==> config.mk <==
export PLATFORM = asap7
export DESIGN_NAME = spi_boot_sequencer_flat
export DESIGN_NICKNAME = d
export VERILOG_FILES = /design/src/rtl/spi_boot_sequencer_pkg.sv /design/src/rtl/spi_boot_sequencer_if.sv /design/src/rtl/spi_boot_sequencer_shift_reg.sv /design/src/rtl/spi_boot_sequencer.sv /design/src/flat_wrapper.sv
export SDC_FILE = /design/constraint.sdc
export NUM_CORES = 1
export LEC_CHECK = 0
export BUFFER_PORTS_ARGS = -buffer_cell BUFx2_ASAP7_75t_R
export CAP_MARGIN = 10
export CELL_PAD_IN_SITES_DETAIL_PLACEMENT = 2
export CELL_PAD_IN_SITES_GLOBAL_PLACEMENT = 2
export CORE_ASPECT_RATIO = 0.5
export CORE_MARGIN = 0.5
export CORE_UTILIZATION = 45
export CORNER = BC
export CTS_BUF_LIST = BUFx4_ASAP7_75t_R BUFx8_ASAP7_75t_R
export DETAILED_ROUTE_END_ITERATION = 6
export PLACE_DENSITY_LB_ADDON = 0.05
export SYNTH_ARGS = -nofsm -noshare
export SYNTH_HDL_FRONTEND = slang
export SYNTH_HIERARCHICAL = 1
export SYNTH_MINIMUM_KEEP_SIZE = 0
export SYNTH_SLANG_ARGS = --single-unit
==> constraint.sdc <==
# times in ps, capacitances in fF
create_clock -name i_clk -period 850 [get_ports i_clk]
set_input_delay 127.5 -clock i_clk [delete_from_list [all_inputs] [get_ports i_clk]]
set_output_delay 127.5 -clock i_clk [all_outputs]
set_load 1 [all_outputs]
==> src/rtl/spi_boot_sequencer_pkg.sv <==
// Shared types and constants for the SPI boot sequencer.
package storage_boot_pkg;

  typedef enum logic [2:0] {
    IDLE  = 3'd0,
    SETUP = 3'd1,
    CMD   = 3'd2,
    ADDR  = 3'd3,
    DATA  = 3'd4,
    DONE  = 3'd5,
    ERR   = 3'd6
  } boot_state_e;

  localparam int         CMD_BITS     = 8;
  localparam int         WORD_BITS    = 16;
  localparam logic [7:0] DEF_READ_CMD = 8'h03;

  // Running checksum is a plain mod-2^16 sum of the streamed words.
  function automatic logic [WORD_BITS-1:0] csum_add(input logic [WORD_BITS-1:0] acc,
                                                    input logic [WORD_BITS-1:0] word);
    return acc + word;
  endfunction

endpackage

==> src/rtl/spi_boot_sequencer_if.sv <==
// Storage-side serial lines plus core-memory write port of the boot sequencer.
// master = the sequencer, slave = storage device / memory / bus owners.
interface spi_boot_sequencer_if #(parameter int ADDR_W = 16) ();
  logic              o_bootEn;
  logic              o_bootSDI;
  logic              i_storeSDO;
  logic [ADDR_W-1:0] o_memAddr;
  logic [15:0]       o_memData;
  logic              o_memWr;
  logic              o_isBooted;
  logic              o_bootErr;

  modport master (
    output o_bootEn, o_bootSDI, o_memAddr, o_memData, o_memWr, o_isBooted, o_bootErr,
    input  i_storeSDO
  );

  modport slave (
    input  o_bootEn, o_bootSDI, o_memAddr, o_memData, o_memWr, o_isBooted, o_bootErr,
    output i_storeSDO
  );
endinterface

==> src/rtl/spi_boot_sequencer_shift_reg.sv <==
// 16-bit shifter: parallel load, MSB-first serial out, serial in at bit 0.
// A 4-bit bit counter wraps 15->0; o_wordDone flags the shift that completes a word.
module boot_shift_reg
  import storage_boot_pkg::*;
(
  input  logic                 i_clk,
  input  logic                 i_rst,
  input  logic                 i_load,
  input  logic [WORD_BITS-1:0] i_loadVal,
  input  logic                 i_shift,
  input  logic                 i_sin,
  output logic [WORD_BITS-1:0] o_shNext,
  output logic [3:0]           o_bitCnt,
  output logic                 o_wordDone
);

  logic [WORD_BITS-1:0] sh_q, sh_d;
  logic [3:0]           cnt_q, cnt_d;

  // Next shifter contents: load has priority over shift.
  always_comb begin
    sh_d  = sh_q;
    cnt_d = cnt_q;
    if (i_load) begin
      sh_d  = i_loadVal;
      cnt_d = 4'd0;
    end else if (i_shift) begin
      sh_d  = {sh_q[WORD_BITS-2:0], i_sin};
      cnt_d = cnt_q + 4'd1;
    end else begin
      sh_d  = sh_q;
      cnt_d = cnt_q;
    end
  end

  // Shifter and bit counter registers.
  always_ff @(posedge i_clk or posedge i_rst) begin
    if (i_rst) begin
      sh_q  <= 16'h0000;
      cnt_q <= 4'd0;
    end else begin
      sh_q  <= sh_d;
      cnt_q <= cnt_d;
    end
  end

  assign o_shNext   = sh_d;
  assign o_bitCnt   = cnt_q;
  assign o_wordDone = i_shift && !i_load && (cnt_q == 4'd15);

endmodule

==> src/rtl/spi_boot_sequencer.sv <==
// SPI boot sequencer: sends READ_CMD + START_ADDR, streams NUM_WORDS words
// into core memory, then flags boot complete.
// Optional: define BOOT_CHECKSUM_EN to treat the last word as a checksum.
module spi_boot_sequencer
  import storage_boot_pkg::*;
#(
  parameter int          NUM_WORDS  = 32768,
  parameter int          ADDR_W     = 16,
  parameter logic [7:0]  READ_CMD   = DEF_READ_CMD,
  parameter logic [15:0] START_ADDR = 16'h0000
) (
  input  logic                 i_clk,
  input  logic                 i_rst,
  spi_boot_sequencer_if.master bus
);

  localparam logic [ADDR_W-1:0] LAST_WORD = ADDR_W'(NUM_WORDS - 1);

  boot_state_e       state_q, state_d;
  logic [ADDR_W-1:0] wordCnt_q, wordCnt_d;
  logic              lastWord_s;

  logic              shLoad_s, shShift_s, wordDone_s;
  logic [15:0]       shLoadVal_s, shNext_s;
  logic [3:0]        bitCnt_s;

  logic              bootEn_q, bootEn_d;
  logic              bootSDI_q, bootSDI_d;
  logic              memWr_q, memWr_d;
  logic [ADDR_W-1:0] memAddr_q, memAddr_d;
  logic [15:0]       memData_q, memData_d;
  logic              isBooted_q, isBooted_d;
  logic              writeOk_s;
`ifdef BOOT_CHECKSUM_EN
  logic [15:0]       sum_q, sum_d;
  logic              bootErr_q, bootErr_d;
`endif

  assign lastWord_s = (wordCnt_q == LAST_WORD);

  boot_shift_reg u_shift (
    .i_clk      (i_clk),
    .i_rst      (i_rst),
    .i_load     (shLoad_s),
    .i_loadVal  (shLoadVal_s),
    .i_shift    (shShift_s),
    .i_sin      (bus.i_storeSDO),
    .o_shNext   (shNext_s),
    .o_bitCnt   (bitCnt_s),
    .o_wordDone (wordDone_s)
  );

  // State, word counter and checksum registers.
  always_ff @(posedge i_clk or posedge i_rst) begin
    if (i_rst) begin
      state_q   <= IDLE;
      wordCnt_q <= {ADDR_W{1'b0}};
`ifdef BOOT_CHECKSUM_EN
      sum_q     <= 16'h0000;
`endif
    end else begin
      state_q   <= state_d;
      wordCnt_q <= wordCnt_d;
`ifdef BOOT_CHECKSUM_EN
      sum_q     <= sum_d;
`endif
    end
  end

  // Next state: fixed-length command/address phases, then word-counted data.
  always_comb begin
    state_d   = state_q;
    wordCnt_d = wordCnt_q;
`ifdef BOOT_CHECKSUM_EN
    sum_d     = sum_q;
`endif
    case (state_q)
      IDLE:  state_d = SETUP;
      SETUP: state_d = CMD;
      CMD: begin
        if (bitCnt_s == 4'd7) state_d = ADDR;
        else                  state_d = CMD;
      end
      ADDR: begin
        if (bitCnt_s == 4'd15) state_d = DATA;
        else                   state_d = ADDR;
      end
      DATA: begin
        if (wordDone_s) begin
          if (lastWord_s) begin
`ifdef BOOT_CHECKSUM_EN
            if (shNext_s == sum_q) state_d = DONE;
            else                   state_d = ERR;
`else
            state_d = DONE;
`endif
          end else begin
            wordCnt_d = wordCnt_q + {{(ADDR_W-1){1'b0}}, 1'b1};
`ifdef BOOT_CHECKSUM_EN
            sum_d     = csum_add(sum_q, shNext_s);
`endif
          end
        end else begin
          state_d = DATA;
        end
      end
      DONE:    state_d = DONE;
      ERR:     state_d = ERR;
      default: state_d = IDLE;
    endcase
  end

  // Shifter control: load opcode, then address, then clear before data.
  always_comb begin
    shLoad_s    = 1'b0;
    shLoadVal_s = 16'h0000;
    shShift_s   = 1'b0;
    case (state_q)
      IDLE: begin
        shLoad_s    = 1'b1;
        shLoadVal_s = {READ_CMD, 8'h00};
      end
      CMD: begin
        if (bitCnt_s == 4'd7) begin
          shLoad_s    = 1'b1;
          shLoadVal_s = START_ADDR;
        end else begin
          shShift_s = 1'b1;
        end
      end
      ADDR: begin
        if (bitCnt_s == 4'd15) begin
          shLoad_s    = 1'b1;
          shLoadVal_s = 16'h0000;
        end else begin
          shShift_s = 1'b1;
        end
      end
      DATA:    shShift_s = 1'b1;
      default: shShift_s = 1'b0;
    endcase
  end

  // Output next values; the write hold registers keep addr/data between strobes.
  always_comb begin
`ifdef BOOT_CHECKSUM_EN
    writeOk_s = !lastWord_s;
    bootErr_d = (state_q == ERR);
`else
    writeOk_s = 1'b1;
`endif
    bootEn_d = (state_d inside {SETUP, CMD, ADDR, DATA});
    if (state_d inside {SETUP, CMD, ADDR}) bootSDI_d = shNext_s[15];
    else                                    bootSDI_d = 1'b0;
    memWr_d   = 1'b0;
    memAddr_d = memAddr_q;
    memData_d = memData_q;
    if ((state_q == DATA) && wordDone_s && writeOk_s) begin
      memWr_d   = 1'b1;
      memAddr_d = wordCnt_q;
      memData_d = shNext_s;
    end else begin
      memWr_d = 1'b0;
    end
    isBooted_d = (state_q == DONE);
  end

  // Registered outputs.
  always_ff @(posedge i_clk or posedge i_rst) begin
    if (i_rst) begin
      bootEn_q   <= 1'b0;
      bootSDI_q  <= 1'b0;
      memWr_q    <= 1'b0;
      memAddr_q  <= {ADDR_W{1'b0}};
      memData_q  <= 16'h0000;
      isBooted_q <= 1'b0;
`ifdef BOOT_CHECKSUM_EN
      bootErr_q  <= 1'b0;
`endif
    end else begin
      bootEn_q   <= bootEn_d;
      bootSDI_q  <= bootSDI_d;
      memWr_q    <= memWr_d;
      memAddr_q  <= memAddr_d;
      memData_q  <= memData_d;
      isBooted_q <= isBooted_d;
`ifdef BOOT_CHECKSUM_EN
      bootErr_q  <= bootErr_d;
`endif
    end
  end

  assign bus.o_bootEn   = bootEn_q;
  assign bus.o_bootSDI  = bootSDI_q;
  assign bus.o_memWr    = memWr_q;
  assign bus.o_memAddr  = memAddr_q;
  assign bus.o_memData  = memData_q;
  assign bus.o_isBooted = isBooted_q;
`ifdef BOOT_CHECKSUM_EN
  assign bus.o_bootErr  = bootErr_q;
`else
  assign bus.o_bootErr  = 1'b0;
`endif

endmodule
==> src/flat_wrapper.sv <==
// flat-port wrapper written by rule: the top's interface ports become plain ports
module spi_boot_sequencer_flat import storage_boot_pkg::*;
#(
  parameter int          NUM_WORDS  = 32768,
  parameter int          ADDR_W     = 16,
  parameter logic [7:0]  READ_CMD   = DEF_READ_CMD,
  parameter logic [15:0] START_ADDR = 16'h0000
)
  (i_clk, i_rst, bus_o_bootEn, bus_o_bootSDI, bus_o_memAddr, bus_o_memData, bus_o_memWr, bus_o_isBooted, bus_o_bootErr, bus_i_storeSDO);
  spi_boot_sequencer_if #(.ADDR_W(ADDR_W)) bus_i ();
  input  logic i_clk;
  input  logic i_rst;
  output wire logic [$bits(bus_i.o_bootEn)-1:0] bus_o_bootEn;
  output wire logic [$bits(bus_i.o_bootSDI)-1:0] bus_o_bootSDI;
  output wire logic [$bits(bus_i.o_memAddr)-1:0] bus_o_memAddr;
  output wire logic [$bits(bus_i.o_memData)-1:0] bus_o_memData;
  output wire logic [$bits(bus_i.o_memWr)-1:0] bus_o_memWr;
  output wire logic [$bits(bus_i.o_isBooted)-1:0] bus_o_isBooted;
  output wire logic [$bits(bus_i.o_bootErr)-1:0] bus_o_bootErr;
  input wire logic [$bits(bus_i.i_storeSDO)-1:0] bus_i_storeSDO;
  assign bus_o_bootEn = bus_i.o_bootEn;
  assign bus_o_bootSDI = bus_i.o_bootSDI;
  assign bus_o_memAddr = bus_i.o_memAddr;
  assign bus_o_memData = bus_i.o_memData;
  assign bus_o_memWr = bus_i.o_memWr;
  assign bus_o_isBooted = bus_i.o_isBooted;
  assign bus_o_bootErr = bus_i.o_bootErr;
  assign bus_i.i_storeSDO = bus_i_storeSDO;
  spi_boot_sequencer #(.NUM_WORDS(NUM_WORDS), .ADDR_W(ADDR_W), .READ_CMD(READ_CMD), .START_ADDR(START_ADDR)) u_core (.i_clk(i_clk), .i_rst(i_rst), .bus(bus_i));
endmodule
==> results of run 1 <==
-- through the flow --
stage	setup WS, ps	hold WS, ps	instances	utilization	instance area, um^2
after floorplan	527	42.0	458	-	58.3
after global placement	322	45.1	535	0.520	60.9
after detailed placement	313	46.2	535	0.520	60.9
after CTS	309	46.2	550	0.532	62.4
after global routing	289	47.2	550	0.532	62.4
final	315	45.8	550	0.532	62.4
-- cell families (layout without fill, tap and decap cells) --
logic type,Yosys count,after routing
AO/OA/AOI/OAI,84,84
XOR/XNOR,14,14
buffers and inverters,91,127
flip-flops,75,75
other,3,90
AND/OR/NAND/NOR,104,104
-- flip-flops by register name, summed over array words and instances, names as in the netlist --
signal and cells:
u_core/u_shift/o_bitCnt 4, u_core/u_shift/sh_q 16, u_core/bus.o_memAddr 16, u_core/bus.o_isBooted 1, u_core/wordCnt_q 16, u_core/bus.o_memData 16
u_core/bus.o_bootSDI 1, u_core/state_q 3, u_core/bus.o_memWr 1, u_core/bus.o_bootEn 1
-- metal layers --
metal	up-vias	wire length (um)	global-route usage
M2	2031	405	0.189
M6	0	0	0
M1	1340	-	-
M3	124	567	0.200
M7	-	0	0
M4	32	54	0.0299
M5	0	19	0.0169
-- cells in the mapped netlist --
library cell   n
XOR2x2         4
AND5x1         4
TIELOx1        1
BUFx3          9
AO21x2         7
AND2x2         4
AOI21x1        3
AO31x2         1
AND3x1        10
NOR2x1        11
INVx2          3
INVx8          1
OA211x2       18
OA21x2        38
OAI21x1        1
NAND3x1        1
OR4x1         10
OR5x1          4
TIEHIx1        2
BUFx6f         1
AOI22x1        1
AO32x1         1
BUFx12f        2
AND4x1         3
AO21x1        14
XNOR2x2       10
INVx1         69
OR3x1          4
OR2x2         20
DFFASRHQNx1   75
NAND2x1       33
BUFx2          6
-- power groups by stage --
stage	clock network (mW)	logic (mW)	registers [mW]
2_1_floorplan	0	0.0136	0.0959
3_3_place_gp	0	0.0165	0.0959
3_5_place_dp	0	0.0167	0.0960
4_1_cts	0.0813	0.0168	0.0935
5_1_grt	0.0847	0.0181	0.0936
6_report	0.0801	0.0170	0.0935
-- final cells by class --
cell class	instances	area, um^2
clock buffer	10	1.09
fill	820	54.8
inverter	73	3.34
clock inverter	5	0.350
timing repair buffer	39	2.86
multi-input combinational	202	20.7
tap	56	1.63
tie	90	3.94
sequential	75	28.4
-- critical path: cells and delay by family, from the launching register on --
kind | cells | cell delay (ps)
xor gates and xnor gates | 1 | 23
DFF | 1 | 71
buffers and inverters | 3 | 135
and+or+nand+nor | 3 | 160
AOI/OAI and AO/OA | 2 | 121
-- worst paths after layout --
kind / endpoint / slack (ps)
worst max register to register: u_core/wordCnt_q[6]$_DFFE_PP0P_ / 315
max in group asynchronous: u_core/wordCnt_q[10]$_DFFE_PP0P_ / 694
worst min-delay path: u_core/u_shift/o_bitCnt[2]$_DFFE_PP0P_ / 46
worst min register to register: u_core/u_shift/o_bitCnt[2]$_DFFE_PP0P_ / 46
worst max-delay path: u_core/wordCnt_q[6]$_DFFE_PP0P_ / 315
min in group asynchronous: u_core/u_shift/sh_q[3]$_DFF_PP0_ / 113
==> impl_metrics.ini, run 1 <==
[setup_path]
path_class = reg -> reg
arrival_ps = 568
cp_max_fo = 58
endpoint_kind = flop
cpPeakStageDelay_ps = 104
worstPathRequired_ps = 883
r2r-start = u_core/state_q[2]$_DFF_PP0_
path_cells = INVx1 -> AO21x1 -> AO32x1 -> AND5x1 -> INVx1 -> OR4x1 -> INVx2 -> AND5x1 -> XNOR2x2
crit_path_start_kind = flop
cp_slowest_cell = AO32x1
crit_path_start = u_core/state_q[2]$_DFF_PP0_
rr_worst_depth = 9

[pwr]
seq_power_share = 0.490
p_switching_mw = 0.0588
swShare = 0.308
powerDensity_nw_per_um2 = 3060
intPower_mw = 0.132
ir_drop_mv = 0.906
finalPower_mw = 0.191
p_leak_nw = 30.4
p_comb_frac = 0.089
clkPwrFrac = 0.420

[synthesis]
syn_area_um2 = 54.5
synth-warning-count = 34
synth_comb_area_leader = simple AND/OR/NAND/NOR gates
avgSynthCellArea_um2 = 0.147
synthDistinctLibCells = 32
ys_ff_latch = 75
synth_xor_area_frac = 0.0412
synth.area.top_cells = DFFASRHQNx1 52%, OA21x2 7.1%, INVx1 5.5%, NAND2x1 5.3%, OA211x2 3.9%
yosys.area_share.adder = 0
syn_inst = 371
yosysSeqAreaShare = 0.522
synthSimpleGateAreaFrac = 0.176
yosysTopAreaCellShare = 0.522
synth_compound_area_frac = 0.163
synth_top_cell_by_area = DFFASRHQNx1

[grt]
first_global_vias = 3634
grt_pass1_wl_mm = 1.68
grt_max_degree = 59
track_usage = 0.0903
grt_overflow = 0

[floorplanning]
die_x_um = 16.6
core_um2 = 117
io_pins = 40
die_area_um2 = 145
rows = 28
dieHeight_um = 8.78
start_util = 0.465

[min_path]
hold_path_depth = 1
hp-class = reg -> reg
min-delay-start = u_core/u_shift/o_bitCnt[2]$_DFFE_PP0P_

[clock_network]
cts_hold_buf = 0
tritoncts = built
root_buffer = BUFx4
clkTransAtPathRegs_ps = 17
clockBufferDepth = 2
cts_inserted_buffers = 9
cts_sinks = 75
insertion_delay_ps = 47
cts_resized = 0
cts_setup_buffers = 0
htreeDepth = 3

[timing]
tns_ps = 0
skew_ps = 3.75
period_needed_ps = 535
fmax_mhz = 1870
slew_viol_final = 0
grt_setup_unrepaired = no
tightest_slew_ps = 234
relSlewSlack = 0.270
hold_viol_final = 0
timing.final.crit_share = 0.629
finalSetupViolations = 0

[placed_design]
gp_congestion = 0.528
portBuffers = 38
hpwl_um = 718

[route]
route.detailed.drc = 0
dr_total_vias = 3527
antenna_left = 0
wire_per_inst_um = 1.90
via_per_inst = 6.41
drtIter0Drc = 81
drt-total-wl_mm = 1.05
dr.pass1.iters = 2

[cells_and_area]
synthToLayoutAreaGrowth_pct = 14.4
mostFrequentLayoutCells = 75 x DFFASRHQNx1, 75 x TIEHIx1, 69 x INVx1
diodes = 0
fin_nets = 493
drive_gt1_frac = 0.324

[outcome]
status = complete, no violations

[job]
drv_cap = 0
Note: power is estimated with default switching activity, not from simulation.
==> inputs of run 2 (changes only) <==
ABC_AREA = 1   (was not set)
CORE_UTILIZATION = 38   (was 45)
clock period = 470 ps   (was 850 ps; I/O delays follow)
==> impl_metrics.ini, run 2 <==
[placed_design]
portBuffers = 38
dp_cells = 571
dp_slack_ps = 106
place_area_um2 = 64.6
gp_congestion = 0.519
hpwl_um = 692

[clock_network]
clockBufferDepth = 2
clkTransAtPathRegs_ps = 20
tritoncts = built
cts_setup_buffers = 0
root_buffer = BUFx4
insertion_delay_ps = 48
htreeDepth = 3
cts_resized = 0
cts_inserted_buffers = 9
cts_sinks = 75
cts_hold_buf = 0

[synthesis]
synthDistinctLibCells = 31
yosys-top-cells-count = 77 x INVx1, 75 x DFFASRHQNx1, 45 x NOR2x1
yosysSeqAreaShare = 0.495
yosysTopAreaCellShare = 0.495
synth.area.top_cells = DFFASRHQNx1 50%, OAI21x1 6.9%, NOR2x1 6.9%, INVx1 5.9%, AO21x1 4.6%
syn_area_um2 = 57.4
ys_ff_latch = 75
avgSynthCellArea_um2 = 0.146
syn_inst = 393
synth_top_cell_by_area = DFFASRHQNx1
yosysMostFrequentCell = INVx1
synth-warning-count = 34
synthFlopType = DFFASRHQNx1
ys_async_sr_fraction = 1.00

[grt]
grt_pass1_wl_mm = 1.61
grt_overflow = 0
m3_usage = 0.137
grt_most_used_layer = M2
grt_max_degree = 57
first_global_vias = 3486
grtUsagem4 = 0.0229
track_usage = 0.0706
m2_usage = 0.169

[cells_and_area]
drive_gt1_frac = 0.220
mostFrequentLayoutCells = 77 x INVx1, 75 x DFFASRHQNx1, 75 x TIEHIx1
diodes = 0
final_cells = 587
synthToLayoutAreaGrowth_pct = 15.1
final_common_cell = INVx1
fin_area_um2 = 66.1
fin_nets = 521

[timing]
worst_slack_ps = 95.3
timing.final.crit_share = 0.797
grt_setup_unrepaired = no
slew_viol_final = 0
relSlewSlack = 0.412
fmax_mhz = 2670
skew_ps = 3.59
period_needed_ps = 375
tightest_slew_ps = 188
hold_viol_final = 0
finalSetupViolations = 0
tns_ps = 0

[floorplanning]
io_pins = 40
start_util = 0.383
rows = 32
die_area_um2 = 178
core_um2 = 150
dieHeight_um = 9.69
die_x_um = 18.4

[route]
wire_per_inst_um = 1.63
route.detailed.drc = 0
via_per_inst = 5.87
drtIter0Drc = 35
drt-total-wl_um = 955
dr.pass1.iters = 2
antenna_left = 0
dr_total_vias = 3443

[job]
drv_cap = 0

[setup_path]
crit_path_start_kind = flop
endpoint_kind = flop
cp_max_fo = 56
path_class = reg -> reg
arrival_ps = 410
worstPathRequired_ps = 505

[pwr]
p_leak_nw = 30.6
powerDensity_nw_per_um2 = 5270
ir_drop_mv = 1.50

[outcome]
status = complete, no violations

[min_path]
hp-class = in -> reg
==> run 2: through the flow <==
| step | total power [mW] | hold WS (ps) | utilization |
|---|---|---|---|
| 2_1_floorplan | 0.197 | 35.7 | - |
| 3_3_place_gp | 0.203 | 37.9 | 0.431 |
| 4_1_cts | 0.353 | 36.8 | 0.441 |
| 5_1_grt | 0.361 | 35.0 | 0.441 |
| 6_report | 0.348 | 37.0 | 0.441 |
| 3_5_place_dp | 0.203 | 38.3 | 0.431 |
==> run 2: logic make-up (layout without fill, tap and decap cells) <==
family          after synthesis  count (layout)  synth area share
simple gates                113             113             0.199
buf+inv                      96             139            0.0932
compound gates               93              93             0.174
flops                        75              75             0.495
xor+xnor                     13              13            0.0363
other cells                   3              90           0.00229
==> run 2: report_power, final <==
group	switching, mW	total, mW	internal (mW)	leakage [nW]
Combinational	0.0193	0.0280	0.00872	21.1
Clock	0.0914	0.150	0.0584	1.12
Sequential	0.00413	0.170	0.166	8.30
Total	0.115	0.348	0.233	30.6
==> run 2: cell type report <==
| class | instances | area, um^2 |
|---|---|---|
| fillers | 976 | 83.7 |
| flip-flops and latches | 75 | 28.4 |
| multi-input cells | 219 | 23.5 |
| tie cells | 90 | 3.94 |
| inverters | 80 | 3.57 |
| repair buffers | 43 | 3.27 |
| well taps | 64 | 1.87 |
| clock buffers | 10 | 1.02 |
| clock inverters | 6 | 0.496 |
==> run 2: worst paths after layout <==
path                                                   from                                   to  slack (ps)  cells after the start
setup / recovery                u_core/state_q[2]$_DFF_PP0_     u_core/wordCnt_q[14]$_DFFE_PP0P_          95                     13
hold / removal                               bus_i_storeSDO     u_core/u_shift/sh_q[0]$_DFF_PP0_          37                      3
setup reg to reg                u_core/state_q[2]$_DFF_PP0_     u_core/wordCnt_q[14]$_DFFE_PP0P_          95                     13
hold reg to reg            u_core/wordCnt_q[15]$_DFFE_PP0P_     u_core/wordCnt_q[15]$_DFFE_PP0P_          38                      1
max in group asynchronous                             i_rst  u_core/bus.o_memAddr[7]$_DFFE_PP0P_         368                      3
min in group asynchronous                             i_rst  u_core/bus.o_memData[1]$_DFFE_PP0P_          43                      3
==> run 2: worst max-delay path, cell delays in order, from the launching register on <==
cell	delay, ps
DFFASRHQNx1	77
NAND3x1	33
AOI21x1	11
NOR2x1	10
OAI21x1	15
INVx2	16
NOR2x2	9
AND4x2	13
INVx1	10
NOR3x2	29
BUFx6f	37
NAND3x1	29
NOR3x1	21
XOR2x2	28
==> run 2: per-layer routing <==
layer / part of all wire / wire length, um / vias up
M7: 0 / 0 / -
M1: - / - / 1357
M4: 0.041 / 39 / 36
M2: 0.46 / 437 / 1968
M5: 0.021 / 20 / 0
M6: 0 / 0 / 0
M3: 0.48 / 456 / 82
==> inputs of run 3 (changes only) <==
clock period = 315 ps   (was 470 ps; I/O delays follow)
==> impl_metrics.ini, run 3 (synthesis results as in run 2) <==
[floorplanning]
die_area_um2 = 178
rows = 32
core_um2 = 150
die_x_um = 18.4
dieHeight_um = 9.69
start_util = 0.383
io_pins = 40

[setup_path]
crit_path_start_kind = flop
critPathTopFamily = simple AND/OR/NAND/NOR gates
endpoint_kind = flop
cp_common_cell = INVx2
arrival_ps = 325
cpPeakStageDelay_ps = 49
path_cells = INVx1 -> AND3x1 -> AOI21x1 -> NOR2x1 -> OAI21x1 -> INVx2 -> NOR2x2 -> AND4x2 -> INVx2 -> NOR3x2 -> BUFx3 -> NAND3x1 -> NOR3x1 -> XOR2x2
path_class = reg -> reg
cp_slowest_cell = DFFASRHQNx1
worstPathRequired_ps = 349
critPathBufInv = 4
cp_max_fo = 6

[pwr]
ir_drop_mv = 2.05
powerDensity_nw_per_um2 = 8050
p_leak_nw = 31.4

[clock_network]
clkTransAtPathRegs_ps = 18
cts_resized = 0
insertion_delay_ps = 48
root_buffer = BUFx4
cts_inserted_buffers = 9
tritoncts = built
htreeDepth = 3
clockBufferDepth = 2
cts_hold_buf = 0
cts_setup_buffers = 0
cts_sinks = 75

[route]
route.detailed.drc = 0
wire_per_inst_um = 1.66
dr_total_vias = 3495
drt-total-wl_um = 981
dr.pass1.iters = 3
drtIter0Drc = 65
antenna_left = 0
via_per_inst = 5.92

[timing]
relSlewSlack = 0.595
tns_ps = 0
finalSetupViolations = 0
tightest_slew_ps = 130
skew_ps = 3.75
worst_slack_ps = 24.0
slew_viol_final = 0
hold_viol_final = 0
period_needed_ps = 291
fmax_mhz = 3440
timing.final.crit_share = 0.924
grt_setup_unrepaired = no

[min_path]
hp-class = in -> reg

[outcome]
status = complete, no violations

[cells_and_area]
diodes = 0
drive_gt1_frac = 0.228
fin_nets = 524
mostFrequentLayoutCells = 75 x INVx1, 75 x DFFASRHQNx1, 75 x TIEHIx1
synthToLayoutAreaGrowth_pct = 16.2
fin_util = 0.445

[grt]
first_global_vias = 3545
grt_pass1_wl_mm = 1.70
grt_max_degree = 62
track_usage = 0.0741
grt_overflow = 0

[placed_design]
gp_congestion = 0.521
dp_slack_ps = 26.5
portBuffers = 38
hpwl_um = 722

[job]
drv_cap = 0
-- run 3: layout make-up --
class / count / area [um^2]
fillers: 998 / 83.1
repair buffers: 46 / 3.70
multi-input cells: 219 / 23.5
clock inverters: 4 / 0.292
clock buffers: 12 / 1.37
well taps: 64 / 1.87
tie cells: 90 / 3.94
inverters: 80 / 3.60
flip-flops and latches: 75 / 28.4
-- run 3: worst min-delay path, delay by kind of cell --
family	cells	cell delay [ps]
compound gates	2	15
buf+inv	1	11
-- run 3: worst paths after layout --
kind | startpoint | end | slack [ps] | depth (start not counted)
max | u_core/u_shift/o_bitCnt[0]$_DFFE_PP0P_ | u_core/wordCnt_q[14]$_DFFE_PP0P_ | 24 | 14
min | bus_i_storeSDO | u_core/u_shift/sh_q[0]$_DFF_PP0_ | 14 | 3
max reg2reg | u_core/u_shift/o_bitCnt[0]$_DFFE_PP0P_ | u_core/wordCnt_q[14]$_DFFE_PP0P_ | 24 | 14
min reg2reg | u_core/wordCnt_q[15]$_DFFE_PP0P_ | u_core/wordCnt_q[15]$_DFFE_PP0P_ | 37 | 1
max in group asynchronous | i_rst | u_core/wordCnt_q[12]$_DFFE_PP0P_ | 212 | 3
min in group asynchronous | i_rst | u_core/bus.o_memData[3]$_DFFE_PP0P_ | 23 | 2
-- run 3: where the power goes --
part           switching [mW]  internal [mW]  total (mW)
logic                  0.0291         0.0133      0.0424
clock network           0.130          0.110       0.241
registers             0.00619          0.248       0.254
-- run 3: metrics by stage --
stage                     total power, mW  hold slack, ps  cells  instance area [um^2]
after floorplan                     0.294            35.7    480                  61.3
after global placement              0.303            38.9    574                  65.0
after detailed placement            0.304            37.6    574                  65.0
after CTS                           0.542            13.3    590                  66.7
after global routing                0.556            12.9    590                  66.7
final                               0.537            14.2    590                  66.7
-- run 3: layer usage --
layer,vias up,global-route usage,wire [um],share of wire
M1,1363,-,-,-
M7,-,0,0,0
M2,2000,0.178,441,0.45
M4,37,0.0304,56,0.057
M5,0,0.0172,17,0.017
M3,95,0.139,465,0.47
M6,0,0,0,0
